<file path="src/rtl/load_store_unit.sv">
// Data-side memory stage: turns one core load/store into a memory request, aligns
// store data/byte enables, extends load data, and reports misalignment or timeout.
module load_store_unit #(
   parameter int unsigned TIMEOUT_CYCLES = 255
) (
   input  logic        clk,
   input  logic        reset,
   input  logic        req_valid,
   output logic        req_ready,
   input  logic        req_write,
   input  logic [2:0]  req_funct3,
   input  logic [31:0] req_addr,
   input  logic [31:0] req_wdata,
   output logic        rsp_valid,
   output logic [31:0] rsp_rdata,
   output logic        rsp_misaligned,
   output logic        rsp_timeout,
   output logic        mem_valid,
   input  logic        mem_ready,
   output logic        mem_write,
   output logic [31:0] mem_addr,
   output logic [31:0] mem_wdata,
   output logic [3:0]  mem_be,
   input  logic        mem_rvalid,
   input  logic [31:0] mem_rdata,
   output logic [1:0]  dbg_state_o
);

   // Handshakes: a core request transfers on the rising edge where req_valid && req_ready;
   // a memory request transfers where mem_valid && mem_ready; mem_rvalid is a one-cycle data strobe.

   typedef enum logic [1:0] {IDLE, REQ, WAIT_R, RESP} state_t;

   localparam int unsigned CW = $clog2(TIMEOUT_CYCLES);
   localparam logic [CW-1:0] LAST = CW'(TIMEOUT_CYCLES - 1);

   state_t        state_q;
   logic [CW-1:0] cnt_q;
   logic [2:0]    funct3_q;
   logic [1:0]    off_q;
   logic          mem_valid_q, mem_write_q;
   logic [31:0]   mem_addr_q, mem_wdata_q;
   logic [3:0]    mem_be_q;
   logic          rsp_valid_q, rsp_mis_q, rsp_to_q;
   logic [31:0]   rsp_rdata_q;

   logic          legal_d;
   logic [3:0]    be_d;
   logic [31:0]   wdata_d, shifted_d, load_data_d;

   always_comb begin
      legal_d = 1'b0;
      case (req_funct3)
         3'b000:  legal_d = 1'b1;
         3'b001:  legal_d = ~req_addr[0];
         3'b010:  legal_d = (req_addr[1:0] == 2'b00);
         3'b100:  legal_d = ~req_write;
         3'b101:  legal_d = ~req_write & ~req_addr[0];
         default: legal_d = 1'b0;
      endcase
   end

   always_comb begin
      be_d    = 4'b1111;
      wdata_d = req_wdata;
      case (req_funct3[1:0])
         2'b00: begin
            be_d    = 4'b0001 << req_addr[1:0];
            wdata_d = {4{req_wdata[7:0]}};
         end
         2'b01: begin
            be_d    = 4'b0011 << req_addr[1:0];
            wdata_d = {2{req_wdata[15:0]}};
         end
         default: begin
            be_d    = 4'b1111;
            wdata_d = req_wdata;
         end
      endcase
   end

   assign shifted_d = mem_rdata >> {off_q, 3'b000};

   always_comb begin
      load_data_d = shifted_d;
      case (funct3_q)
         3'b000:  load_data_d = {{24{shifted_d[7]}}, shifted_d[7:0]};
         3'b001:  load_data_d = {{16{shifted_d[15]}}, shifted_d[15:0]};
         3'b100:  load_data_d = {24'b0, shifted_d[7:0]};
         3'b101:  load_data_d = {16'b0, shifted_d[15:0]};
         default: load_data_d = shifted_d;
      endcase
   end

   // The counter saturates at LAST so a completion arriving right at the limit
   // still leaves a bounded window for the following read data.
   always_ff @(posedge clk) begin
      if (!reset) begin
         state_q     <= IDLE;
         cnt_q       <= '0;
         funct3_q    <= 3'b000;
         off_q       <= 2'b00;
         mem_valid_q <= 1'b0;
         mem_write_q <= 1'b0;
         mem_addr_q  <= 32'h0;
         mem_wdata_q <= 32'h0;
         mem_be_q    <= 4'b0000;
         rsp_valid_q <= 1'b0;
         rsp_rdata_q <= 32'h0;
         rsp_mis_q   <= 1'b0;
         rsp_to_q    <= 1'b0;
      end else begin
         rsp_valid_q <= 1'b0;
         case (state_q)
            IDLE: begin
               if (req_valid) begin
                  funct3_q    <= req_funct3;
                  off_q       <= req_addr[1:0];
                  mem_write_q <= req_write;
                  mem_addr_q  <= {req_addr[31:2], 2'b00};
                  mem_wdata_q <= wdata_d;
                  mem_be_q    <= be_d;
                  cnt_q       <= '0;
                  if (legal_d) begin
                     state_q     <= REQ;
                     mem_valid_q <= 1'b1;
                  end else begin
                     state_q     <= RESP;
                     rsp_valid_q <= 1'b1;
                     rsp_rdata_q <= 32'h0;
                     rsp_mis_q   <= 1'b1;
                     rsp_to_q    <= 1'b0;
                  end
               end
            end
            REQ: begin
               if (cnt_q != LAST) cnt_q <= cnt_q + CW'(1);
               if (mem_ready) begin
                  mem_valid_q <= 1'b0;
                  if (mem_write_q) begin
                     state_q     <= RESP;
                     rsp_valid_q <= 1'b1;
                     rsp_rdata_q <= 32'h0;
                     rsp_mis_q   <= 1'b0;
                     rsp_to_q    <= 1'b0;
                  end else begin
                     state_q <= WAIT_R;
                  end
               end else if (cnt_q == LAST) begin
                  mem_valid_q <= 1'b0;
                  state_q     <= RESP;
                  rsp_valid_q <= 1'b1;
                  rsp_rdata_q <= 32'h0;
                  rsp_mis_q   <= 1'b0;
                  rsp_to_q    <= 1'b1;
               end
            end
            WAIT_R: begin
               if (cnt_q != LAST) cnt_q <= cnt_q + CW'(1);
               if (mem_rvalid) begin
                  state_q     <= RESP;
                  rsp_valid_q <= 1'b1;
                  rsp_rdata_q <= load_data_d;
                  rsp_mis_q   <= 1'b0;
                  rsp_to_q    <= 1'b0;
               end else if (cnt_q == LAST) begin
                  state_q     <= RESP;
                  rsp_valid_q <= 1'b1;
                  rsp_rdata_q <= 32'h0;
                  rsp_mis_q   <= 1'b0;
                  rsp_to_q    <= 1'b1;
               end
            end
            RESP: state_q <= IDLE;
            default: state_q <= IDLE;
         endcase
      end
   end

   assign req_ready      = (state_q == IDLE) & reset;
   assign rsp_valid      = rsp_valid_q;
   assign rsp_rdata      = rsp_rdata_q;
   assign rsp_misaligned = rsp_mis_q;
   assign rsp_timeout    = rsp_to_q;
   assign mem_valid      = mem_valid_q;
   assign mem_write      = mem_write_q;
   assign mem_addr       = mem_addr_q;
   assign mem_wdata      = mem_wdata_q;
   assign mem_be         = mem_be_q;
   assign dbg_state_o    = state_q;

endmodule

</file>
<file path="config.mk">
export PLATFORM = ihp-sg13g2
export DESIGN_NAME = load_store_unit
export DESIGN_NICKNAME = d
export VERILOG_FILES = /design/src/rtl/load_store_unit.sv
export SDC_FILE = /design/constraint.sdc
export NUM_CORES = 1
export LEC_CHECK = 0
export ABC_CLOCK_PERIOD_IN_PS = 2400
export BUFFER_PORTS_ARGS = -buffer_cell sg13g2_buf_2
export CORE_UTILIZATION = 57
export DETAILED_ROUTE_END_ITERATION = 6
export PLACE_DENSITY_LB_ADDON = 0.1
export SYNTH_ARGS = -nofsm -noshare
export SYNTH_HDL_FRONTEND = slang
export SYNTH_SLANG_ARGS = --single-unit
</file>
<file path="constraint.sdc">
create_clock -name clk -period 2.4 [get_ports clk]
set_clock_uncertainty 0.15 [all_clocks]
set_input_delay 0.36 -clock clk [delete_from_list [all_inputs] [get_ports clk]]
set_output_delay 0.36 -clock clk [all_outputs]
set_load 0.02 [all_outputs]
</file>
==> metrics, run 1 <==
outcome=finished with violations; failing checks=max-fanout violations; initial DRC count=381; min cycle time layout=1.79 ns; Compound-Gate Fraction of Synth Area=0.137; commonest non-fill, non-tap cell in the layout=buf_2; first-pass GRT wire length=42,300 µm; Power Dens Cells=413 nW/µm²; Routed Antenna Nets=0; maxcap violations=0; crit-path cells=nand4_1 > nor4_2 > o21ai_1 > nand4_1 > buf_1 > buf_1 > o21ai_1; CP peak stage delay=0.35 ns; Buf/Inv on CP=2; Switch Pwr=1270 µW; endpoints failing setup=0; Flop pwr share=0.455; max-fanout violation count=1; R2R Setup Slk=0.61 ns; CP endpoint=rsp_rdata[3]$_SDFFE_PN0P_; Root Driver=buf_8; sw frac=0.199; critical path class=reg2reg; DR vias=6,036; n_diodes=0; nets=1,198; post-DP HPWL=21,800 µm; xor/xnor share of the synthesized area=0.00648; Clock Power Share=0.432; CTS tree=built; final hold violation count=0; Metal4 Wirelength=1620 µm; die height=175 µm; DR vias/cell=5.48; largest net degree at the start of global routing=17; Leak Pwr=0.341 µW; Clock transition at path regs=0.02 ns; detailed-route wire length per cell=25.0 µm; CP endpoint kind=register; simple-gate portion of the synthesized area=0.217; Combinational Power Share=0.112; mux cell area share after synthesis=0.0601; share of cells above drive strength 1=0.238; CTS Buffer Depth=3; critical path launch point type=register; drt total wl=27,500 µm; synthesized instance count=710; Metal2 wire length=14,800 µm; reg-to-reg critical path startpoint=cnt_q[4]$_SDFFE_PN0P_; Clock Sinks=118; Final Core Density=0.814; setup_tns=0 ns; initial antenna violation count=0; kind of cell adding the most delay to the critical path=simple AND/OR/NAND/NOR gates; area grow syn2layout=38.1%; tap cell count=0; crit share post-route=0.745; Top Ports=213; H-Tree Depth=5; Metal3 WL=11,100 µm; commonest register cell after synthesis=dfrbpq_1; Die X=175 µm; Slew @ Worst Pin=0.473 ns; post_cts resized=0; Fmax=0.560 GHz; total core area=19,000 µm²; vias in the first global route=6,212; Critical path origin=cnt_q[4]$_SDFFE_PN0P_; Int Pwr=5120 µW; final hold slack=0.0258 ns; critical-path maximum fanout=8; r2r worst-path depth=7; num rows=36; Avg Inst Size Synth=15.8 µm²; detailed-route DRC error count=0; relative slew slack=0.811; later-pin clock latency in the skew report=0.36 ns; Final Slew Violations=0; post-CTS setup buffers=0; Synth Cell Area=11,200 µm²; Tot GR Track Use=0.120; CP required=2.49 ns; Synth Register Bits=118; critical path depth=7; crit path max-delay cell type=nor4_2; Reg-to-Reg End=rsp_rdata[3]$_SDFFE_PN0P_; Hold Path Class=in2reg; RSZ-0062 raised after global routing=no; I/O Buffers=210; Total Power=6390 µW; most frequent cells in the layout=buf_2, nand2_1, dfrbpq_1, tiehi, a21oi_1; Yosys cell types=34; arrival time worst endpoint=1.88 ns; CTS Hold Buffers Added=0; routability congestion estimate=0.580; sequential share of the synthesized area=0.516; Num CTS Buffers=49; Pre-Repair DR Iteration Count=4; Starting Density=0.590; largest family of logic cells by synthesized area=simple AND/OR/NAND/NOR gates; Yosys warnings=1; Peak VDD IR=6.19 mV; DIE AREA=30,700 µm²; total gr overflow=0
[worst min-delay path by stage]
stage          cells after the start                         to  slack [ns]                  start
2_1_floorplan                      2      cnt_q[6]$_SDFFE_PN0P_        0.11  cnt_q[6]$_SDFFE_PN0P_
3_3_place_gp                       2      cnt_q[6]$_SDFFE_PN0P_        0.13  cnt_q[6]$_SDFFE_PN0P_
3_5_place_dp                       2      cnt_q[6]$_SDFFE_PN0P_        0.13  cnt_q[6]$_SDFFE_PN0P_
4_1_cts                            3  mem_addr[31]$_SDFFE_PN0P_       0.008           req_addr[31]
5_1_grt                            3  mem_addr[22]$_SDFFE_PN0P_       0.002           req_addr[22]
6_report                           3   mem_addr[3]$_SDFFE_PN0P_        0.03            req_addr[3]
[logic make-up (layout without fill, tap and decap cells)]
| logic type | count (synthesis) | count (layout) |
|---|---|---|
| AO/OA/AOI/OAI | 159 | 159 |
| XOR/XNOR | 5 | 5 |
| buffers and inverters | 90 | 363 |
| flip-flops | 118 | 118 |
| multiplexers | 36 | 36 |
| other | 2 | 120 |
| AND/OR/NAND/NOR | 300 | 300 |
[sequential cells by signal, summed over array words and instances (netlist names), 2 cells and up]
register and count:
cnt_q 8, off_q 2, mem_be 4, dbg_state_o 2, rsp_rdata 32, mem_addr 30
mem_wdata 32, funct3_q 3
[power groups by stage]
| stage | sequential (µW) | clock (µW) | combinational, µW |
|---|---|---|---|
| 3_5_place_dp | 2930 | 0 | 700 |
| 2_1_floorplan | 2980 | 0 | 387 |
| 3_3_place_gp | 2930 | 0 | 682 |
| 4_1_cts | 2910 | 2780 | 707 |
| 6_report | 2910 | 2760 | 716 |
| 5_1_grt | 2920 | 2890 | 785 |
[tightest hold or removal path, stage by stage]
cell and delay [ns]:
buf_2 0.06, nand2_1 0.03, a21oi_1 0.05
[routing by layer]
layer	GRT usage	part of all wire
Metal2	0.318	0.54
Metal3	0.171	0.40
Metal4	0.00944	0.059
Metal5	0	0.00025
[cell usage after synthesis, types with 2 or more instances]
master    number  share of area
a21o_1        18          0.020
a21oi_1       87          0.070
a221oi_1       3         0.0039
a22oi_1        8         0.0077
and2_1         5         0.0040
and3_1         3         0.0034
buf_1         47          0.030
buf_2         12         0.0097
buf_8          2         0.0042
dfrbpq_1     118           0.52
inv_1         28          0.014
mux2_1        35          0.057
nand2_1      150          0.097
nand2b_1       9         0.0073
nand3_1       20          0.016
nand3b_1       2         0.0023
nand4_1        4         0.0039
nor2_1        50          0.032
nor2b_1       17          0.014
nor3_1        25          0.020
nor4_2         2         0.0039
o21ai_1       43          0.035
or2_1          8         0.0065
xnor2_1        3         0.0039
xor2_1         2         0.0026
[stage by stage]
stage	cell area, µm²	setup WS, ns	std cells
finish	15500	0.613	1101
global route	15500	0.468	1101
CTS	15400	0.653	1099
detailed placement	13900	0.560	1040
global placement	13900	0.613	1040
floorplan	12100	0.938	828
[final cells by class]
class | count | area, µm²
Clock inverter | 10 | 54.4
Sequential cell | 118 | 5780
Tie cell | 120 | 871
Inverter | 28 | 152
Fill cell | 747 | 3530
Clock buffer | 49 | 1500
Multi-Input combinational cell | 500 | 4720
Timing Repair Buffer | 276 | 2400
Power figures use the tool's default switching activity.
==> run 2: changes to the inputs <==
ABC_AREA = 1   (was not set)
ABC_CLOCK_PERIOD_IN_PS = 1900   (was 2400)
CORE_UTILIZATION = 53   (was 57)
clock period = 1.9 ns   (was 2.4 ns; I/O delays follow)
==> run 2 against run 1 <==
  * The run still ends with max-fanout violations unresolved
  * Register-to-register slack lost 0.49 ns
  * Count of clock-buffer cells in the layout is the same
  * Largest cell class unchanged
  * Combinational power grew 96%
  * Cell count grew 9.4%
  * Synthesized cell count grew 3.9%
  * Via count grew 7.5%
  * Sequential power grew 32%
  * Synthesized area shrank 0.19%
  * Clock power grew 27%
  * Critical endpoint is now mem_wdata[20]$_SDFFE_PN0P_
  * Routed wire length grew 3.7%
  * First-iteration DRC count shrank 1.6%
==> metrics, run 2 <==
outcome=finished with violations; failing checks=max-fanout violations; setup_tns=0 ns (unchanged); routability congestion estimate=0.573 (-1.2%); Hold Path Stages=3 (unchanged); Synth area leaders=dfrbpq_1, a21oi_1, o21ai_1, nand3_1, nand2_1; commonest non-fill, non-tap cell in the layout=buf_2; area leader, netlist=dfrbpq_1; Fmax=0.550 GHz; synthesized instance count=738 (+3.9%); DR vias/cell=5.39 (-1.7%); die height=180 µm (+2.9%); CTS tree=built; I/O Buffers=210 (unchanged); detailed-route wire length per cell=23.7 µm (-5.2%); endpoints failing setup=0 (unchanged); Clock transition at path regs=0.02 ns (about the same); tap cell count=0 (unchanged); vias in the first global route=6,492 (+4.5%); Metal3 WL=11,800 µm (+6.2%); post-DP HPWL=21,100 µm (-3.2%); Pre-Repair DR Iteration Count=4 (unchanged); Slew @ Worst Pin=0.351 ns (-0.123 ns); Finished Layout Cells=1,204 (+9.4%); CTS Buffer Depth=3 (unchanged); Hold Path Class=in2reg; nets=1,301 (+8.6%); Leak Pwr=0.402 µW (+18%); Yosys cell types=28 (-18%); total gr overflow=0 (unchanged); Metal2 wire length=15,800 µm (+6.7%); Yosys warnings=1 (unchanged); DR vias=6,490 (+7.5%); detailed-route DRC error count=0 (unchanged); critical-path maximum fanout=8 (unchanged); Top Ports=213 (unchanged); Avg Inst Size Synth=15.2 µm² (-4.0%); Starting Density=0.537 (-0.0524); commonest register cell after synthesis=dfrbpq_1; max-fanout violation count=1 (unchanged); Metal4 Wirelength=934 µm (-42%); Tot GR Track Use=0.116 (-0.00412); later-pin clock latency in the skew report=0.36 ns (about the same); CP endpoint kind=register; most common cell in the synthesized netlist=a21oi_1; critical path class=in2reg; Die X=180 µm (+2.9%); initial antenna violation count=0 (unchanged); drt total wl=28,500 µm (+3.7%); CP required=1.99 ns (-0.50 ns); maxcap violations=0 (unchanged); Final Slew Violations=0 (unchanged); Clock Sinks=118 (unchanged); post-synth top area share=0.517 (+0.00102); commonest cells in the synthesized netlist=a21oi_1, dfrbpq_1, nand2_1, o21ai_1, nand3_1; Synth Cell Area=11,200 µm² (-0.19%); FILL cells=893 (+20%); Root Driver=buf_8; Peak VDD IR=9.28 mV (+50%); Num CTS Buffers=49 (unchanged); share of cells above drive strength 1=0.246 (+0.00788); n_diodes=0 (unchanged); crit share post-route=0.957; final hold violation count=0 (unchanged); Synth Register Bits=118 (unchanged); r2r worst-path depth=9 (+2); first-pass GRT wire length=43,900 µm (+4.0%); Routed Antenna Nets=0 (unchanged); RSZ-0062 raised after global routing=no; H-Tree Depth=5 (unchanged); total core area=20,800 µm² (+9.5%); min cycle time layout=1.82 ns; DIE AREA=32,500 µm² (+5.9%); Placed Cells=1,091 (+4.9%); post-CTS setup buffers=0 (unchanged); largest net degree at the start of global routing=17 (unchanged); relative slew slack=0.860 (+0.0489); sequential share of the synthesized area=0.517 (+0.00102); most frequent cells in the layout=buf_2, a21oi_1, dfrbpq_1, tiehi; critical path launch point type=primary input; initial DRC count=375 (-1.6%); area grow syn2layout=47.1%; highest routed layer=Metal5; arrival time worst endpoint=1.91 ns (+0.03 ns); Power Dens Cells=532 nW/µm² (+29%); num rows=38 (+5.6%)
==> run 2: final timing paths <==
check | startpoint | end | slack [ns]
hold reg to reg | mem_addr[13]$_SDFFE_PN0P_ | mem_addr[13]$_SDFFE_PN0P_ | 0.13
hold / removal | req_wdata[17] | mem_wdata[17]$_SDFFE_PN0P_ | 0.02
setup reg to reg | dbg_state_o[1]$_SDFFE_PN0P_ | mem_wdata[20]$_SDFFE_PN0P_ | 0.12
setup / recovery | req_valid | mem_wdata[20]$_SDFFE_PN0P_ | 0.08
==> run 2: stage by stage <==
stage | hold slack (ns) | power, µW | instance area, µm² | utilization | setup slack (ns)
4_1_cts | 0.00385 | 8740 | 16400 | 0.790 | 0.0203
3_5_place_dp | 0.127 | 5160 | 14000 | 0.673 | 0.270
3_3_place_gp | 0.124 | 5140 | 14000 | 0.673 | 0.316
5_1_grt | 0.00822 | 9050 | 16500 | 0.790 | 0.0290
6_report | 0.0184 | 8750 | 16500 | 0.790 | 0.0825
2_1_floorplan | 0.128 | 4710 | 12000 | - | 0.624
==> run 2: final cells by class <==
cell class	instances	area (µm²)	area share
flip-flops and latches	118	5780	0.351
tie cells	120	871	0.0529
repair buffers	344	3410	0.207
clock buffers	49	1500	0.0914
clock inverters	10	54.4	0.00331
multi-input cells	489	4410	0.268
inverters	74	426	0.0259
==> run 2: layer usage <==
| layer | GRT usage | vias to the layer above |
|---|---|---|
| Metal5 | 0 | - |
| Metal4 | 0.000549 | 4 |
| Metal3 | 0.171 | 175 |
| Metal2 | 0.308 | 2930 |
| Metal1 | - | 3381 |
==> run 2: logic make-up (layout without fill, tap and decap cells) <==
logic type      after synthesis  count (layout)  share of synthesized area
compound gates              241             241                      0.200
buf+inv                     129             477                     0.0878
flops                       118             118                      0.517
mux                           8               8                     0.0130
other cells                   2             120                    0.00130
simple gates                240             240                      0.181
==> run 2: power by group <==
| part | switching [µW] | internal (µW) |
|---|---|---|
| Sequential | 115 | 3740 |
| Clock | 993 | 2500 |
| Combinational | 849 | 549 |
| Total | 1960 | 6790 |
==> run 2: timing repair <==
item / CTS / global route
resized for setup: 0 / 2
setup endpoints to repair: 0 / 1
hold endpoints to repair: 54 / 0
hold buffers: 54 / 0
==> run 2: critical path: stages <==
cell and delay (ns):
dlygate4sd3_1 0.36, buf_2 0.09, nand2_1 0.07, buf_8 0.10, buf_2 0.12, buf_2 0.15, buf_1 0.16, a22oi_1 0.10
a21oi_1 0.09, dlygate4sd3_1 0.38
==> run 3: changes to the inputs <==
CORE_UTILIZATION = 43   (was 53)
==> run 3 against run 2 <==
  * Combinational power about the same
  * Sequential cell count unchanged
  * Register-to-register slack about the same
  * Routed wire length down 1.4%
  * Die area up 19%
  * Total power about the same
  * Clock power about the same
  * The run still ends with max-fanout violations unresolved
  * Global-route usage down 2.0 points
  * Largest cell class unchanged
  * Cell count up 1.1%
  * Critical path depth down 1
  * Final area up 1.2%
  * Sequential power about the same
==> metrics, run 3 (synthesized netlist as in run 2, its figures left out) <==
kind of cell adding the most delay to the critical path=buffers and inverters; arrival time worst endpoint=1.90 ns (about the same); crit-path cells=dlygate4sd3_1 > buf_2 > nand2_1 > buf_8 > buf_2 > buf_1 > o21ai_1 > dlygate4sd3_1 > a21oi_1; post-CTS setup buffers=0 (unchanged); maxcap violations=0 (unchanged); detailed-route DRC error count=0 (unchanged); reg-to-reg critical path startpoint=dbg_state_o[0]$_SDFFE_PN0P_; Hold Crit Start=req_wdata[24]; Power Dens Cells=526 nW/µm² (-1.1%); CP required=1.99 ns (about the same); final hold violation count=0 (unchanged); DR vias/cell=5.17 (-4.2%); initial antenna violation count=0 (unchanged); drt total wl=28,100 µm (-1.4%); DR vias=6,287 (-3.1%); R2R Setup Slk=0.11 ns (about the same); Int Pwr=6810 µW (+0.27%); first-pass GRT wire length=42,700 µm (-2.9%); Critical path origin=req_valid; die height=196 µm (+8.9%); CP endpoint kind=register; share of cells above drive strength 1=0.240 (-0.00591); I/O Buffers=210 (unchanged); commonest non-fill, non-tap cell in the layout=buf_2; min cycle time layout=1.81 ns (-0.00635 ns); relative slew slack=0.869 (+0.00869); Combinational Power Share=0.161 (about the same); critical-path maximum fanout=8 (unchanged); n_diodes=0 (unchanged); Fmax=0.552 GHz (+0.35%); Switch Pwr=1950 µW (-0.54%); Hold Path Class=in2reg; total gr overflow=0 (unchanged); num rows=42 (+11%); setup_tns=0 ns (unchanged); total core area=25,500 µm² (+23%); later-pin clock latency in the skew report=0.36 ns (about the same); critical path launch point type=primary input; CP peak stage delay=0.43 ns (+0.05 ns); tap cell count=0 (unchanged); Metal2 wire length=15,300 µm (-3.4%); Clock Sinks=118 (unchanged); critical path class=in2reg; failing checks=max-fanout violations; outcome=finished with violations; H-Tree Depth=5 (unchanged); nets=1,314 (+1.0%); Tot GR Track Use=0.0957 (-0.0203); CTS tree=built; Routed Antenna Nets=0 (unchanged); endpoints failing setup=0 (unchanged); largest net degree at the start of global routing=17 (unchanged); Num CTS Buffers=49 (unchanged); Starting Density=0.438 (-0.0990); Buf/Inv on CP=6 (-1); most frequent cells in the layout=buf_2, a21oi_1, dfrbpq_1, tiehi; Metal4 Wirelength=944 µm (+1.1%); area grow syn2layout=48.9%; Final Core Density=0.652 (-0.138); Clock Power Share=0.400 (about the same); detailed-route wire length per cell=23.1 µm (-2.5%); RSZ-0062 raised after global routing=no; DIE AREA=38,500 µm² (+19%); Final Slew Violations=0 (unchanged); Clock transition at path regs=0.02 ns (about the same); Die X=196 µm (+8.9%); max-fanout violation count=1 (unchanged); initial DRC count=352 (-6.1%); routability congestion estimate=0.573 (about the same); crit path max-delay cell type=dlygate4sd3_1; CTS Buffer Depth=3 (unchanged); Slew @ Worst Pin=0.329 ns (-0.0218 ns); Leak Pwr=0.672 µW (+67%); post-DP HPWL=21,700 µm (+2.7%); Metal3 WL=11,900 µm (+1.2%); Peak VDD IR=6.82 mV (-27%); Pre-Repair DR Iteration Count=4 (unchanged); vias in the first global route=6,434 (-0.89%); crit share post-route=0.953 (-0.00334); Top Ports=213 (unchanged); Root Driver=buf_8; Flop pwr share=0.439 (about the same); sw frac=0.222 (-0.00141)
[run 3: cell count changes in the layout (fill, tap and decap cells not counted)]
cell,change
buf_1,+3
buf_2,-3
buf_8,-1
dlygate4sd3_1,+14
[run 3: routing by layer]
layer   vias to the layer above  global-route usage  share of wire
Metal1                     3408                   -              -
Metal2                     2764               0.246           0.54
Metal5                        -                   0              0
Metal4                        0             0.00253          0.034
Metal3                      115               0.146           0.42
[run 3: worst register-to-register path, stage by stage (launching register included)]
cell           delay, ns
dfrbpq_1            0.22
nor2_2              0.11
nand2_1             0.15
buf_8               0.13
buf_2               0.11
buf_1               0.16
o21ai_1             0.16
dlygate4sd3_1       0.43
a21oi_1             0.04
[run 3: power by group through the flow]
stage	clock, µW	combinational [µW]	sequential (µW)
after floorplan	0	726	3990
after global placement	0	1300	3870
after detailed placement	0	1300	3870
after CTS	3530	1400	3850
after global routing	3670	1560	3870
final	3500	1410	3850
[run 3: final timing paths]
path                                      to  cells past startpoint
setup reg to reg    mem_addr[7]$_SDFFE_PN0P_                      8
hold reg to reg    mem_addr[19]$_SDFFE_PN0P_                      2
setup / recovery    mem_addr[7]$_SDFFE_PN0P_                      9
hold / removal    mem_wdata[24]$_SDFFE_PN0P_                      3
[run 3: layout make-up]
type,instances,area [µm²]
clock inverter,10,54.4
clock buffer,49,1500
sequential,118,5780
inverter,74,426
fill,1327,8880
tie,120,871
timing repair buffer,357,3610
multi-input combinational,489,4410
[run 3: timing repair]
item	4_1_cts	5_1_grt
hold buffers	66	2
gates resized for setup	0	0
endpoints found under the hold margin	60	2
[run 3: per-stage QoR]
step | instances | hold slack [ns] | power (µW) | area (µm²) | setup slack [ns]
after floorplan | 856 | 0.128 | 4710 | 12000 | 0.624
after global placement | 1090 | 0.124 | 5160 | 14000 | 0.304
after detailed placement | 1090 | 0.128 | 5170 | 14000 | 0.260
after CTS | 1215 | 0.000436 | 8790 | 16600 | 0.208
after global routing | 1217 | 0.000732 | 9100 | 16700 | 0.0111
final | 1217 | 0.0219 | 8760 | 16700 | 0.0888
